### src/rtl/cnn_pkg.sv
// Shared definitions for the CNN streaming stages.
//   clog2_min1   : $clog2 that never returns 0, so that 1-entry dimensions
//                  still get a 1-bit counter/port.
//   chw_to_index : linear element index for (channel,row,col) in the
//                  flatten ordering (col fastest, then row, then channel).
//   stream_state_t : state encoding of the element streaming FSMs.
package cnn_pkg;

   localparam int DATA_WIDTH_DEFAULT = 8;

   typedef enum logic [1:0] {
      ST_IDLE   = 2'd0,
      ST_STREAM = 2'd1,
      ST_DONE   = 2'd2
   } stream_state_t;

   function automatic int clog2_min1(input int value);
      return (value <= 1) ? 1 : $clog2(value);
   endfunction

   function automatic int chw_to_index(input int channel, input int row,
                                       input int col, input int width);
      return (channel * width + row) * width + col;
   endfunction

endpackage

### src/rtl/chw_counter.sv
// Nested channel/row/col wrap counter over a square WIDTH x WIDTH map with
// CHANNELS planes. col advances fastest, then row, then channel.
// Ports:
//   clk, rst  : clock, asynchronous active-high reset (counters -> 0)
//   clear     : synchronous return to (0,0,0); has priority over inc
//   inc       : advance one element
//   channel   : current channel coordinate
//   row, col  : current spatial coordinates
//   last      : current position is the final element of the map
module chw_counter
   import cnn_pkg::*;
#(
   parameter int WIDTH    = 4,
   parameter int CHANNELS = 2,
   parameter int CW       = clog2_min1(CHANNELS),
   parameter int RW       = clog2_min1(WIDTH)
) (
   input  logic          clk,
   input  logic          rst,
   input  logic          clear,
   input  logic          inc,
   output logic [CW-1:0] channel,
   output logic [RW-1:0] row,
   output logic [RW-1:0] col,
   output logic          last
);

   localparam logic [RW-1:0] POS_MAX = RW'(WIDTH - 1);
   localparam logic [CW-1:0] CH_MAX  = CW'(CHANNELS - 1);

   always_ff @(posedge clk or posedge rst) begin
      if (rst) begin
         channel <= '0;
         row     <= '0;
         col     <= '0;
      end else if (clear) begin
         channel <= '0;
         row     <= '0;
         col     <= '0;
      end else if (inc) begin
         if (col == POS_MAX) begin
            col <= '0;
            if (row == POS_MAX) begin
               row     <= '0;
               channel <= (channel == CH_MAX) ? '0 : channel + 1'b1;
            end else begin
               row <= row + 1'b1;
            end
         end else begin
            col <= col + 1'b1;
         end
      end
   end

   assign last = (col == POS_MAX) && (row == POS_MAX) && (channel == CH_MAX);

endmodule

### src/rtl/unflatten_stream.sv
// Latches a flat vector of IN_CHANNELS x IN_WIDTH x IN_WIDTH elements and
// replays it as one element per valid/ready beat, tagged with coordinates.
// Ports:
//   clk, rst     : clock, asynchronous active-high reset
//   start        : latch in_vector and begin streaming (only honoured in IDLE)
//   in_vector    : flat vector, element i at [i*DATA_WIDTH +: DATA_WIDTH]
//   busy         : high while streaming and during the done cycle
//   done         : one-cycle pulse after the final beat was accepted
//   out_valid    : element available
//   out_ready    : consumer accepts the element
//   out_data     : current element
//   out_channel, out_row, out_col : coordinates of the current element
//   out_last     : current element is the final one of the frame
// Handshake: a beat transfers on a rising edge where out_valid & out_ready.
// While out_valid is high and out_ready low, data/coords/last hold steady.
// out_ready has no combinational path to out_valid.
module unflatten_stream
   import cnn_pkg::*;
#(
   parameter int IN_WIDTH    = 4,
   parameter int IN_CHANNELS = 2,
   parameter int DATA_WIDTH  = DATA_WIDTH_DEFAULT,
   localparam int NUM_ELEMS  = IN_WIDTH * IN_WIDTH * IN_CHANNELS,
   localparam int VEC_WIDTH  = NUM_ELEMS * DATA_WIDTH,
   localparam int CW         = clog2_min1(IN_CHANNELS),
   localparam int RW         = clog2_min1(IN_WIDTH)
) (
   input  logic                  clk,
   input  logic                  rst,
   input  logic                  start,
   input  logic [VEC_WIDTH-1:0]  in_vector,
   output logic                  busy,
   output logic                  done,
   output logic                  out_valid,
   input  logic                  out_ready,
   output logic [DATA_WIDTH-1:0] out_data,
   output logic [CW-1:0]         out_channel,
   output logic [RW-1:0]         out_row,
   output logic [RW-1:0]         out_col,
   output logic                  out_last
);

   localparam int IW = clog2_min1(NUM_ELEMS);

   stream_state_t        state;
   logic [VEC_WIDTH-1:0] vec_q;
   logic [IW-1:0]        idx;
   logic                 beat;
   logic                 cnt_clear;
   logic                 cnt_inc;
   logic                 cnt_last;

   assign beat      = out_valid && out_ready;
   assign cnt_clear = (state == ST_IDLE) && start;
   // Counters hold on the final beat so the coordinates stay at the last
   // element through DONE.
   assign cnt_inc   = (state == ST_STREAM) && beat && !cnt_last;

   chw_counter #(
      .WIDTH    (IN_WIDTH),
      .CHANNELS (IN_CHANNELS),
      .CW       (CW),
      .RW       (RW)
   ) u_chw (
      .clk     (clk),
      .rst     (rst),
      .clear   (cnt_clear),
      .inc     (cnt_inc),
      .channel (out_channel),
      .row     (out_row),
      .col     (out_col),
      .last    (cnt_last)
   );

   always_ff @(posedge clk or posedge rst) begin
      if (rst) begin
         state     <= ST_IDLE;
         vec_q     <= '0;
         idx       <= '0;
         busy      <= 1'b0;
         done      <= 1'b0;
         out_valid <= 1'b0;
      end else begin
         case (state)
            ST_IDLE: begin
               if (start) begin
                  vec_q     <= in_vector;
                  idx       <= '0;
                  busy      <= 1'b1;
                  out_valid <= 1'b1;
                  state     <= ST_STREAM;
               end
            end
            ST_STREAM: begin
               if (beat) begin
                  if (cnt_last) begin
                     out_valid <= 1'b0;
                     done      <= 1'b1;
                     state     <= ST_DONE;
                  end else begin
                     idx <= idx + 1'b1;
                  end
               end
            end
            ST_DONE: begin
               done  <= 1'b0;
               busy  <= 1'b0;
               state <= ST_IDLE;
            end
            default: begin
               done      <= 1'b0;
               busy      <= 1'b0;
               out_valid <= 1'b0;
               state     <= ST_IDLE;
            end
         endcase
      end
   end

   // The linear index runs alongside the coordinates so the element select
   // is a single part-select rather than a multiply of three counters.
   assign out_data = vec_q[int'(idx) * DATA_WIDTH +: DATA_WIDTH];
   assign out_last = out_valid && cnt_last;

endmodule

### config.mk
export PLATFORM = ihp-sg13g2
export DESIGN_NAME = unflatten_stream
export DESIGN_NICKNAME = d
export VERILOG_FILES = /design/src/rtl/cnn_pkg.sv /design/src/rtl/chw_counter.sv /design/src/rtl/unflatten_stream.sv
export SDC_FILE = /design/constraint.sdc
export NUM_CORES = 1
export LEC_CHECK = 0
export BUFFER_PORTS_ARGS = -buffer_cell sg13g2_buf_2
export CORE_UTILIZATION = 45
export CTS_BUF_LIST = sg13g2_buf_8
export DETAILED_ROUTE_END_ITERATION = 6
export PLACE_DENSITY = 0.68
export SLEW_MARGIN = 15
export SYNTH_ARGS = -nofsm -noshare
export SYNTH_HDL_FRONTEND = slang
export SYNTH_HIERARCHICAL = 1
export SYNTH_SLANG_ARGS = --single-unit
### constraint.sdc
create_clock -name clk -period 6.3 [get_ports clk]
set_input_delay 0.63 -clock clk [delete_from_list [all_inputs] [get_ports clk]]
set_output_delay 0.63 -clock clk [all_outputs]
set_load 0.005 [all_outputs]
==> reports/qor.txt, run 1 <==
Global Route Metal4 Usage: 0%
Per-cell routed wire length: 42.4 µm
Top cell by count, worst path: buf_1
HPWL Detailed: 39600 µm
Post-Place Worst Slack: 3.59 ns
Flop and latch count out of synthesis: 271
Clk root buf: buf_8
Area grow syn2layout: 11.0%
Core Box Area: 0.0520 mm²
IO Port Bufs: 276
Drt first pass iters: 6
YS warnings: 4
Number of global-route vias before repair: 8834
Die footprint: 0.0701 mm²
Initial antenna violation count: 0
CTS tree: built
CTS-repair resized insts: 0
First-pass GRT wire length: 70100 µm
Maximum clock insertion buffer count: 3
Post-layout min period: 3.04 ns
Hold Buf Count CTS: 0
# diodes: 0
Worst-Skew Late Latency: 0.29 ns
Nets@finish: 1405
Final Hold Fails: 0
Crit Path Category: flop to output pin
Die height: 265 µm
Gr usage total: 8.98%
Initial Utilization: 45.7%
Share of layout cells above drive strength 1: 29.0%
Yosys cell types: 32
Post-route DRC: 0
Worst setup SP type: flop
Grt Metal3 use: 16.1%
FF+latch area: 0.0133 mm²
Pins over their slew limit: 0
CP Capture Type: output pin
WL final: 48700 µm
GRT Metal2 Usage: 20.1%
Clk_skew: 0.00488 ns
Max-slew headroom: 81.2%
Highest-count cells in the layout ignoring fill and taps: 282 x mux2_1, 276 x buf_2, 271 x dfrbpq_1
CP Data Arrival Time: 2.41 ns
Detail Route Antenna Nets: 0
H-tree Lvls: 3
Mapped Area: 0.0238 mm²
Total of max-cap violations: 0
CP max-delay cell: buf_1
Crit share post-route: 48.3%
Final setup margin: 3.26 ns
Hold Crit Class: flop to flop
Fill cell count: 2758
Power Dens Cells: 256 mW/mm²
Status: finished clean
Drt first-iter violations: 336
Gpl congestion: 0.553
Post-synthesis sequential area ratio: 55.9%
P_leak: 1800 nW
WP data required: 5.67 ns
Chip Width: 265 µm
RSZ-0062 raised after global routing: false
Syn Inst Count: 766
Vias/cell: 6.57
Syn_area_per_cell: 31.0 µm²
Fmax achieved: 329 MHz
Min Hold Slack: 0.302 ns
Final setup violation count: 0
Crit-path cells: buf_1 -> buf_1 -> buf_1 -> buf_1 -> mux4_1 -> mux4_1 -> mux2_1 -> buf_2
Num CTS Buffers: 43
Overflow after GRT: 0
Buffers & Inverters on Critical Path: 5
IO Pins: 277
FP Rows: 60
Tap Count: 0
Largest stage delay, worst path: 0.39 ns
Clock sink total: 271
CTS clk-pin slew, worst paths: 0.04 ns
Post-CTS Setup Inserts: 0
Largest net degree at the start of global routing: 9
Crit-path max FO: 8
Multi-input logic area: 0.00857 mm²
Max-fanout violation count: 0
DR vias: 7556
Max IR drop VDD: 4850 µV
Tightest Pin Transition: 0.472 ns
Commonest non-fill, non-tap cell in the layout: mux2_1
Gr busiest metal: Metal2
Placement Cell Area: 0.0252 mm²
Syn Nets: 1026
TNS Setup: 0 ns
Cell area after layout: 0.0264 mm²
CP top delay family: buffers and inverters
-- state kept, by name, summed over array words and instances, names as in the netlist --
signal and count:
u_chw/col 2, u_chw/channel 1, u_chw/row 2, done 1, vec_q 256, idx 5, out_valid 1, state 2
busy 1
-- power by group --
| part | switching, W | internal [W] |
|---|---|---|
| combinational | 0.000690 | 0.00119 |
| clock | 0.000443 | 0.000573 |
| sequential | 0.000352 | 0.00350 |
| total | 0.00148 | 0.00526 |
-- worst paths after layout --
check	endpoint	cells after the start	from	slack (ns)
worst max register to register	vec_q[79]$_DFFE_PP0P_	9	state[1]$_DFFE_PP0P_	4.22
worst min register to register	done$_DFFE_PP0P_	2	done$_DFFE_PP0P_	0.30
worst min-delay path	done$_DFFE_PP0P_	2	done$_DFFE_PP0P_	0.30
worst max-delay path	out_data[7]	8	idx[1]$_DFFE_PP0P_	3.26
max in group asynchronous	vec_q[17]$_DFFE_PP0P_	7	rst	4.34
min in group asynchronous	u_chw/col[0]$_DFFE_PP0P_	2	rst	0.65
-- area by class of cell --
cell class	count	share of cell area (%)
Inverter	8	0.213
Multi-Input combinational cell	434	32.5
Clock inverter	1	0.0206
Timing Repair Buffer	387	12.6
Sequential cell	271	50.3
Clock buffer	49	4.38
-- cell usage after synthesis (all sizes together) --
master | instances | area, µm²
xor2 | 3 | 43.5
and2 | 5 | 45.4
nor2 | 27 | 196
or4 | 1 | 14.5
dfrbpq | 271 | 13300
inv | 8 | 56.2
nor4 | 5 | 54.4
a21oi | 3 | 27.2
nand4 | 2 | 21.8
nand3b | 2 | 25.4
nand2 | 5 | 39.9
nand2b | 4 | 58.1
nand3 | 4 | 36.3
xnor2 | 1 | 14.5
or3 | 2 | 25.4
mux4 | 70 | 2670
nor2b | 3 | 30.8
a21o | 1 | 12.7
nor3 | 3 | 34.5
mux2 | 282 | 5120
o21ai | 9 | 81.6
buf | 53 | 1860
or2 | 2 | 20.0
-- through the flow --
stage	std cells	total power (W)	util, %
after detailed placement	1100	0.00577	48.4
final	1150	0.00675	50.7
after global routing	1150	0.00704	50.7
after floorplan	766	0.00534	-
after global placement	1100	0.00576	48.4
after CTS	1150	0.00679	50.7
-- layer usage --
layer   routed length, µm  share of wire, %  up-vias
Metal5                  0                 0        -
Metal4                270              0.55        0
Metal3              24200                50       40
Metal2              24300                50     3592
Metal1                  -                 -     3924
-- worst min-delay path, stage by stage, from the launching register on --
cell	delay, ns
dfrbpq_1	0.18
inv_1	0.04
a21oi_1	0.05
-- kinds of logic (layout without fill, tap and decap cells) --
kind of cell / count (synthesis) / in the layout / synth area share, %
buffers and inverters: 61 / 445 / 8.06
flip-flops: 271 / 271 / 55.9
multiplexers: 352 / 352 / 32.8
XOR/XNOR: 4 / 4 / 0.244
AND/OR/NAND/NOR: 65 / 65 / 2.54
AO/OA/AOI/OAI: 13 / 13 / 0.512
No activity file was read; power rests on OpenSTA's default activity.
==> run 2: changes to the inputs <==
--- a/config.mk
+++ b/config.mk
@@ -5,6 +5,7 @@
 export SDC_FILE = /design/constraint.sdc
 export NUM_CORES = 1
 export LEC_CHECK = 0
+export ABC_AREA = 1
 export BUFFER_PORTS_ARGS = -buffer_cell sg13g2_buf_2
 export CORE_UTILIZATION = 45
 export CTS_BUF_LIST = sg13g2_buf_8
==> constraint.sdc (replaced) <==
create_clock -name clk -period 3 [get_ports clk]
set_input_delay 0.3 -clock clk [delete_from_list [all_inputs] [get_ports clk]]
set_output_delay 0.3 -clock clk [all_outputs]
set_load 0.005 [all_outputs]
==> reports/qor.txt, run 2 <==
Status: finished clean
Drt first pass iters: 5 (-1)
H-tree Lvls: 3 (unchanged)
Initial antenna violation count: 0 (unchanged)
CTS clk-pin slew, worst paths: 0.04 ns (about the same)
Gr usage total: 10.1% (+1.2 points)
YS warnings: 4 (unchanged)
CP Data Arrival Time: 2.05 ns (-0.36 ns)
Top cells by area, synth: dfrbpq_1 53%, mux2_1 12%, nand2_1 7.5%
Detail Route Antenna Nets: 0 (unchanged)
DR vias: 10700 (+42%)
Min Hold Slack: 0.177 ns (-0.125 ns)
Top Registers: vec_q: 256 flops, idx: 5 flops
Area grow syn2layout: 12.6%
Fmax achieved: 426 MHz
Commonest cells in the netlist: 271 x dfrbpq_1, 258 x nand2_1, 172 x mux2_1, 143 x nand3_1, 109 x o21ai_1
Mapped Area: 0.0250 mm² (+5.3%)
Leading area contributor after synthesis: dfrbpq_1
Die height: 271 µm (+2.3%)
WP data required: 2.70 ns (-2.97 ns)
Top FF cell, synth: dfrbpq_1
Die footprint: 0.0733 mm² (+4.6%)
Nets@finish: 2040 (+45%)
Final setup violation count: 0 (unchanged)
Dpl cells: 1735 (+58%)
Crit-path max FO: 8 (unchanged)
RSZ-0062 raised after global routing: false
Crit Path Category: flop to output pin
Highest-count cells in the layout ignoring fill and taps: 280 x buf_2, 271 x dfrbpq_1, 258 x nand2_1
Hold Crit Class: primary input to flop
Max-fanout violation count: 0 (unchanged)
Overflow after GRT: 0 (unchanged)
Share of layout cells above drive strength 1: 21.6% (-7.4 points)
CTS tree: built
Worst setup SP type: flop
Gpl congestion: 0.564 (+2.0%)
Post-synthesis sequential area ratio: 53.0% (-2.8 points)
Syn_area_per_cell: 18.2 µm² (-41%)
Post-route DRC: 0 (unchanged)
Max IR drop VDD: 6630 µV (+37%)
Total of max-cap violations: 0 (unchanged)
Clk_skew: 0.00892 ns (+0.00404 ns)
FP Rows: 62 (+3.3%)
Chip Width: 271 µm (+2.3%)
WL final: 57700 µm (+18%)
Tightest Pin Transition: 0.316 ns (-0.156 ns)
Num CTS Buffers: 43 (unchanged)
Most common cell in the synthesized netlist: dfrbpq_1
Flop and latch count out of synthesis: 271 (unchanged)
Fin cells: 1785 (+55%)
First-pass GRT wire length: 84300 µm (+20%)
Post-layout min period: 2.35 ns
Top cell type's share of synthesized area: 53.0% (-2.8 points)
Post-CTS Setup Inserts: 0 (unchanged)
Hold Buf Count CTS: 0 (unchanged)
Max-slew headroom: 87.4% (+6.2 points)
Biggest register: vec_q
Worst-Skew Late Latency: 0.29 ns (about the same)
Vias/cell: 6.01 (-8.5%)
Pins over their slew limit: 0 (unchanged)
Max FFs per register: 256 (unchanged)
IO Port Bufs: 276 (unchanged)
# diodes: 0 (unchanged)
IO Pins: 277 (unchanged)
Commonest non-fill, non-tap cell in the layout: buf_2
Clk root buf: buf_8
Syn Nets: 1634 (+59%)
CP Capture Type: output pin
HPWL Detailed: 47300 µm (+20%)
Syn Inst Count: 1374 (+79%)
Per-cell routed wire length: 32.3 µm (-24%)
Drt first-iter violations: 569 (+69%)
P_leak: 1850 nW (+3.1%)
Power Dens Cells: 512 mW/mm² (+100%)
Crit share post-route: 78.3%
Maximum clock insertion buffer count: 3 (unchanged)
TNS Setup: 0 ns (unchanged)
Tap Count: 0 (unchanged)
CTS-repair resized insts: 0 (unchanged)
Core Box Area: 0.0551 mm² (+5.9%)
Final Hold Fails: 0 (unchanged)
Clock sink total: 271 (unchanged)
Number of global-route vias before repair: 11500 (+30%)
Largest net degree at the start of global routing: 9 (unchanged)
Initial Utilization: 45.4% (-0.25 points)
Yosys cell types: 26 (-19%)
## run 2: changes by cell type after synthesis, sizes merged, moves of 54 or more
cell / before / now
a21oi: 3 / 57
mux4: 70 / 0
mux2: 282 / 172
nand3: 4 / 143
inv: 8 / 107
nor2: 27 / 83
o21ai: 9 / 109
nand2: 5 / 283
## run 2: logic make-up (layout without fill, tap and decap cells)
logic type | Yosys count | count (layout) | share of synthesized area, %
flops | 271 | 271 | 53.0
compound gates | 171 | 171 | 6.26
mux | 172 | 172 | 12.5
buf+inv | 196 | 607 | 9.77
simple gates | 564 | 564 | 18.5
## run 2: worst max-delay path, cell delays in order, from the launching register on
cell,delay [ns]
dfrbpq_1,0.30
buf_1,0.23
buf_1,0.21
buf_1,0.20
buf_1,0.19
nand3_1,0.14
nand3_1,0.07
nor2_1,0.04
nor2_1,0.06
nand2_1,0.06
nand2_1,0.04
nand2_1,0.05
nand2_1,0.08
buf_2,0.10
## run 2: layout make-up
cell class,count,area [µm²]
Fill cell,3119,26900
Clock inverter,1,5.44
Multi-Input combinational cell,907,9310
Sequential cell,271,13300
Clock buffer,49,1160
Timing Repair Buffer,450,3790
Inverter,107,646
## run 2: power breakdown
group	internal [W]	total [W]	switching, W
logic	0.00196	0.00435	0.00238
registers	0.00730	0.00794	0.000643
clock network	0.00120	0.00213	0.000924
## run 2: through the flow
| stage | utilization, % | power [W] | area [µm²] | setup WS, ns |
|---|---|---|---|---|
| global placement | 49.0 | 0.0122 | 27000 | 1.02 |
| global route | 51.1 | 0.0151 | 28200 | 0.432 |
| floorplan | - | 0.0114 | 25000 | 0.220 |
| CTS | 51.1 | 0.0144 | 28200 | 0.633 |
| finish | 51.1 | 0.0144 | 28200 | 0.651 |
| detailed placement | 49.0 | 0.0123 | 27000 | 0.965 |
## run 2: final timing paths
check / startpoint / to / slack, ns / depth (start not counted)
worst max-delay path: idx[1]$_DFFE_PP0P_ / out_data[7] / 0.65 / 13
worst min register to register: vec_q[109]$_DFFE_PP0P_ / vec_q[109]$_DFFE_PP0P_ / 0.30 / 2
max in group asynchronous: rst / vec_q[236]$_DFFE_PP0P_ / 1.70 / 6
min in group asynchronous: rst / u_chw/row[1]$_DFFE_PP0P_ / 0.34 / 2
worst min-delay path: in_vector[227] / vec_q[227]$_DFFE_PP0P_ / 0.18 / 3
worst max register to register: state[0]$_DFFE_PP0P_ / vec_q[165]$_DFFE_PP0P_ / 1.27 / 8
## run 2: per-layer routing
metal	wire length (µm)	share of wire, %	GRT usage [%]	vias up
Metal4	1720	3.0	0.152	0
Metal2	29800	52	24.5	4925
Metal5	0	0	0	-
Metal3	26100	45	16.6	235
Metal1	-	-	-	5574
==> run 3: changes to the inputs <==
--- a/config.mk
+++ b/config.mk
@@ -10,7 +10,7 @@
 export CORE_UTILIZATION = 45
 export CTS_BUF_LIST = sg13g2_buf_8
 export DETAILED_ROUTE_END_ITERATION = 6
-export PLACE_DENSITY = 0.68
+export PLACE_DENSITY = 0.71
 export SLEW_MARGIN = 15
 export SYNTH_ARGS = -nofsm -noshare
 export SYNTH_HDL_FRONTEND = slang
==> constraint.sdc (replaced) <==
create_clock -name clk -period 1.95 [get_ports clk]
set_input_delay 0.195 -clock clk [delete_from_list [all_inputs] [get_ports clk]]
set_output_delay 0.195 -clock clk [all_outputs]
set_load 0.005 [all_outputs]
==> reports/qor.txt, run 3 (synthesis gave the netlist of run 2 again) <==
Hold Crit Start: in_vector[68]
Final setup violation count: 0 (unchanged)
Buffers & Inverters on Critical Path: 4 (-1)
Metal4 wire length: 2650 µm (+54%)
Highest-count cells in the layout ignoring fill and taps: 321 x buf_2, 268 x dfrbpq_1, 256 x nand2_1
Max Used Layer: Metal5
Die footprint: 0.0733 mm² (unchanged)
Post-route DRC: 0 (unchanged)
P_leak: 1830 nW (-1.2%)
Comb power frac: 31.4% (+1.3 points)
Drt first-iter violations: 632 (+11%)
Top Registers: vec_q: 256 flops, idx: 5 flops
Max FFs per register: 256 (unchanged)
Largest net degree at the start of global routing: 9 (unchanged)
Crit-path cells: buf_4 -> buf_1 -> buf_1 -> nand3_1 -> nand2_1 -> nor2_1 -> nand2_1 -> nand3_1 -> nand2_1 -> nand2_1 -> nand2_1 -> buf_2
WL Metal2: 28900 µm (-3.1%)
IO Port Bufs: 276 (unchanged)
Clock network power share: 14.6% (-0.2 points)
Drt first pass iters: 4 (-1)
Sequential Power Share: 54.1% (-1.0 points)
H-tree Lvls: 3 (unchanged)
Clock sink total: 271 (unchanged)
Dpl cells: 1763 (+1.6%)
Switching Share: 27.2% (-0.16 points)
Post-layout min period: 1.82 ns
Chip Width: 271 µm (unchanged)
WP data required: 1.75 ns (-0.95 ns)
Share of layout cells above drive strength 1: 25.1% (+3.5 points)
Initial antenna violation count: 0 (unchanged)
Maximum clock insertion buffer count: 3 (unchanged)
Hold Crit Class: primary input to flop
FP Rows: 62 (unchanged)
Status: finished clean
Pins over their slew limit: 0 (unchanged)
Biggest register: vec_q
Worst setup SP type: flop
Commonest non-fill, non-tap cell in the layout: buf_2
Largest stage delay, worst path: 0.25 ns (-0.05 ns)
Die height: 271 µm (unchanged)
# diodes: 0 (unchanged)
Vias/cell: 6.01 (-0.10%)
Max-fanout violation count: 0 (unchanged)
CP max-delay cell: dfrbpq_2
Metal3 wire length: 27100 µm (+3.7%)
Initial Utilization: 45.4% (unchanged)
Detail Route Antenna Nets: 0 (unchanged)
Fill cell count: 3092 (-0.87%)
Core Box Area: 0.0551 mm² (unchanged)
Crit-path max FO: 7 (-1)
Fin cells: 1818 (+1.8%)
Max-slew headroom: 86.9% (-0.48 points)
Tightest Pin Transition: 0.328 ns (+0.0121 ns)
Worst R2R Start: state[0]$_DFFE_PP0P_
Num CTS Buffers: 44 (+2.3%)
Worst Setup SP: idx[1]$_DFFE_PP0P_
Per-cell routed wire length: 32.3 µm (about the same)
Overflow after GRT: 0 (unchanged)
Net switching power: 0.00615 W (+56%)
CP Capture Type: output pin
Clk_skew: 0.00979 ns (+0.000876 ns)
Worst-Skew Late Latency: 0.29 ns (about the same)
RSZ-0062 raised after global routing: true
Int Power: 0.0164 W (+57%)
First-pass GRT wire length: 85600 µm (+1.5%)
Clk root buf: buf_8
Max IR drop VDD: 9630 µV (+45%)
CP top delay family: buffers and inverters
Total of max-cap violations: 0 (unchanged)
Top cell by count, worst path: nand2_1
CTS clk-pin slew, worst paths: 0.03 ns (about the same)
Crit share post-route: 93.3%
Tap Count: 0 (unchanged)
Area grow syn2layout: 15.1%
CTS tree: built
Cell area after layout: 0.0288 mm² (+2.2%)
Gpl congestion: 0.571 (+1.2%)
WL final: 58700 µm (+1.8%)
Gr usage total: 10.3% (+0.18 points)
Nets@finish: 2071 (+1.5%)
Number of global-route vias before repair: 11700 (+1.4%)
Final Hold Fails: 0 (unchanged)
IO Pins: 277 (unchanged)
Fmax achieved: 550 MHz
CP Data Arrival Time: 1.62 ns (-0.43 ns)
Power Dens Cells: 784 mW/mm² (+53%)
HPWL Detailed: 48500 µm (+2.5%)
Placement Cell Area: 0.0275 mm² (+1.6%)
DR vias: 10900 (+1.7%)
Crit Path Category: flop to output pin
[run 3: changes by cell type in the layout (fill, tap and decap cells not counted), moves of 3 or more]
cell      delta
buf_2       +41
buf_1       -34
buf_8       +13
buf_4       +10
dfrbpq_1     -3
dfrbpq_2     +3
[run 3: area by class of cell]
class	count	area, µm²	area share [%]
sequential	271	13300	46.1
multi-input combinational	907	9310	32.3
timing repair buffer	480	4370	15.2
clock buffer	49	1160	4.01
inverter	107	650	2.26
clock inverter	4	34.5	0.120
[run 3: metrics by stage]
| step | hold slack [ns] | setup slack, ns | power (W) | setup TNS [ns] | utilization (%) |
|---|---|---|---|---|---|
| floorplan | 0.277 | 0.381 | 0.0174 | 0 | - |
| global placement | 0.289 | 0.263 | 0.0190 | 0 | 49.8 |
| detailed placement | 0.295 | 0.231 | 0.0192 | 0 | 49.8 |
| CTS | 0.0392 | 0.000624 | 0.0225 | 0 | 52.0 |
| global route | 0.0333 | -0.0107 | 0.0237 | -0.0219 | 52.3 |
| finish | 0.0710 | 0.130 | 0.0226 | 0 | 52.3 |
[run 3: worst reg2reg max path, stage delays in order, from the launching register on]
cell      delay, ns
dfrbpq_1       0.21
nor2_2         0.08
inv_1          0.07
nor2_2         0.27
buf_2          0.24
buf_2          0.18
buf_2          0.17
mux2_1         0.18
[run 3: worst paths after layout]
check                                               to  slack (ns)  cells past startpoint
worst max-delay path                       out_data[5]        0.13                     12
worst min-delay path             vec_q[68]$_DFFE_PP0P_        0.07                      3
worst max register to register   vec_q[16]$_DFFE_PP0P_        0.43                      7
worst min register to register   vec_q[42]$_DFFE_PP0P_        0.30                      2
max in group asynchronous        vec_q[71]$_DFFE_PP0P_        1.11                      5
min in group asynchronous       vec_q[102]$_DFFE_PP0P_        0.17                      2
[run 3: layer usage]
layer	vias to the layer above	GRT usage [%]
Metal1	5642	-
Metal3	282	17.1
Metal4	7	0.603
Metal2	4990	24.3
Metal5	-	0
[run 3: power groups by stage]
stage | logic (W) | registers [W] | clock network (W)
finish | 0.00709 | 0.0122 | 0.00329
global route | 0.00780 | 0.0124 | 0.00353
CTS | 0.00692 | 0.0122 | 0.00332
detailed placement | 0.00688 | 0.0123 | 0
global placement | 0.00675 | 0.0122 | 0
floorplan | 0.00561 | 0.0118 | 0
[run 3: timing repair]
action,4_1_cts,5_1_grt
hold buffers,0,0
setup buffers,0,2
pin swaps,0,3
resized for setup,6,41
cloned,0,0
endpoints found under the setup margin,8,8
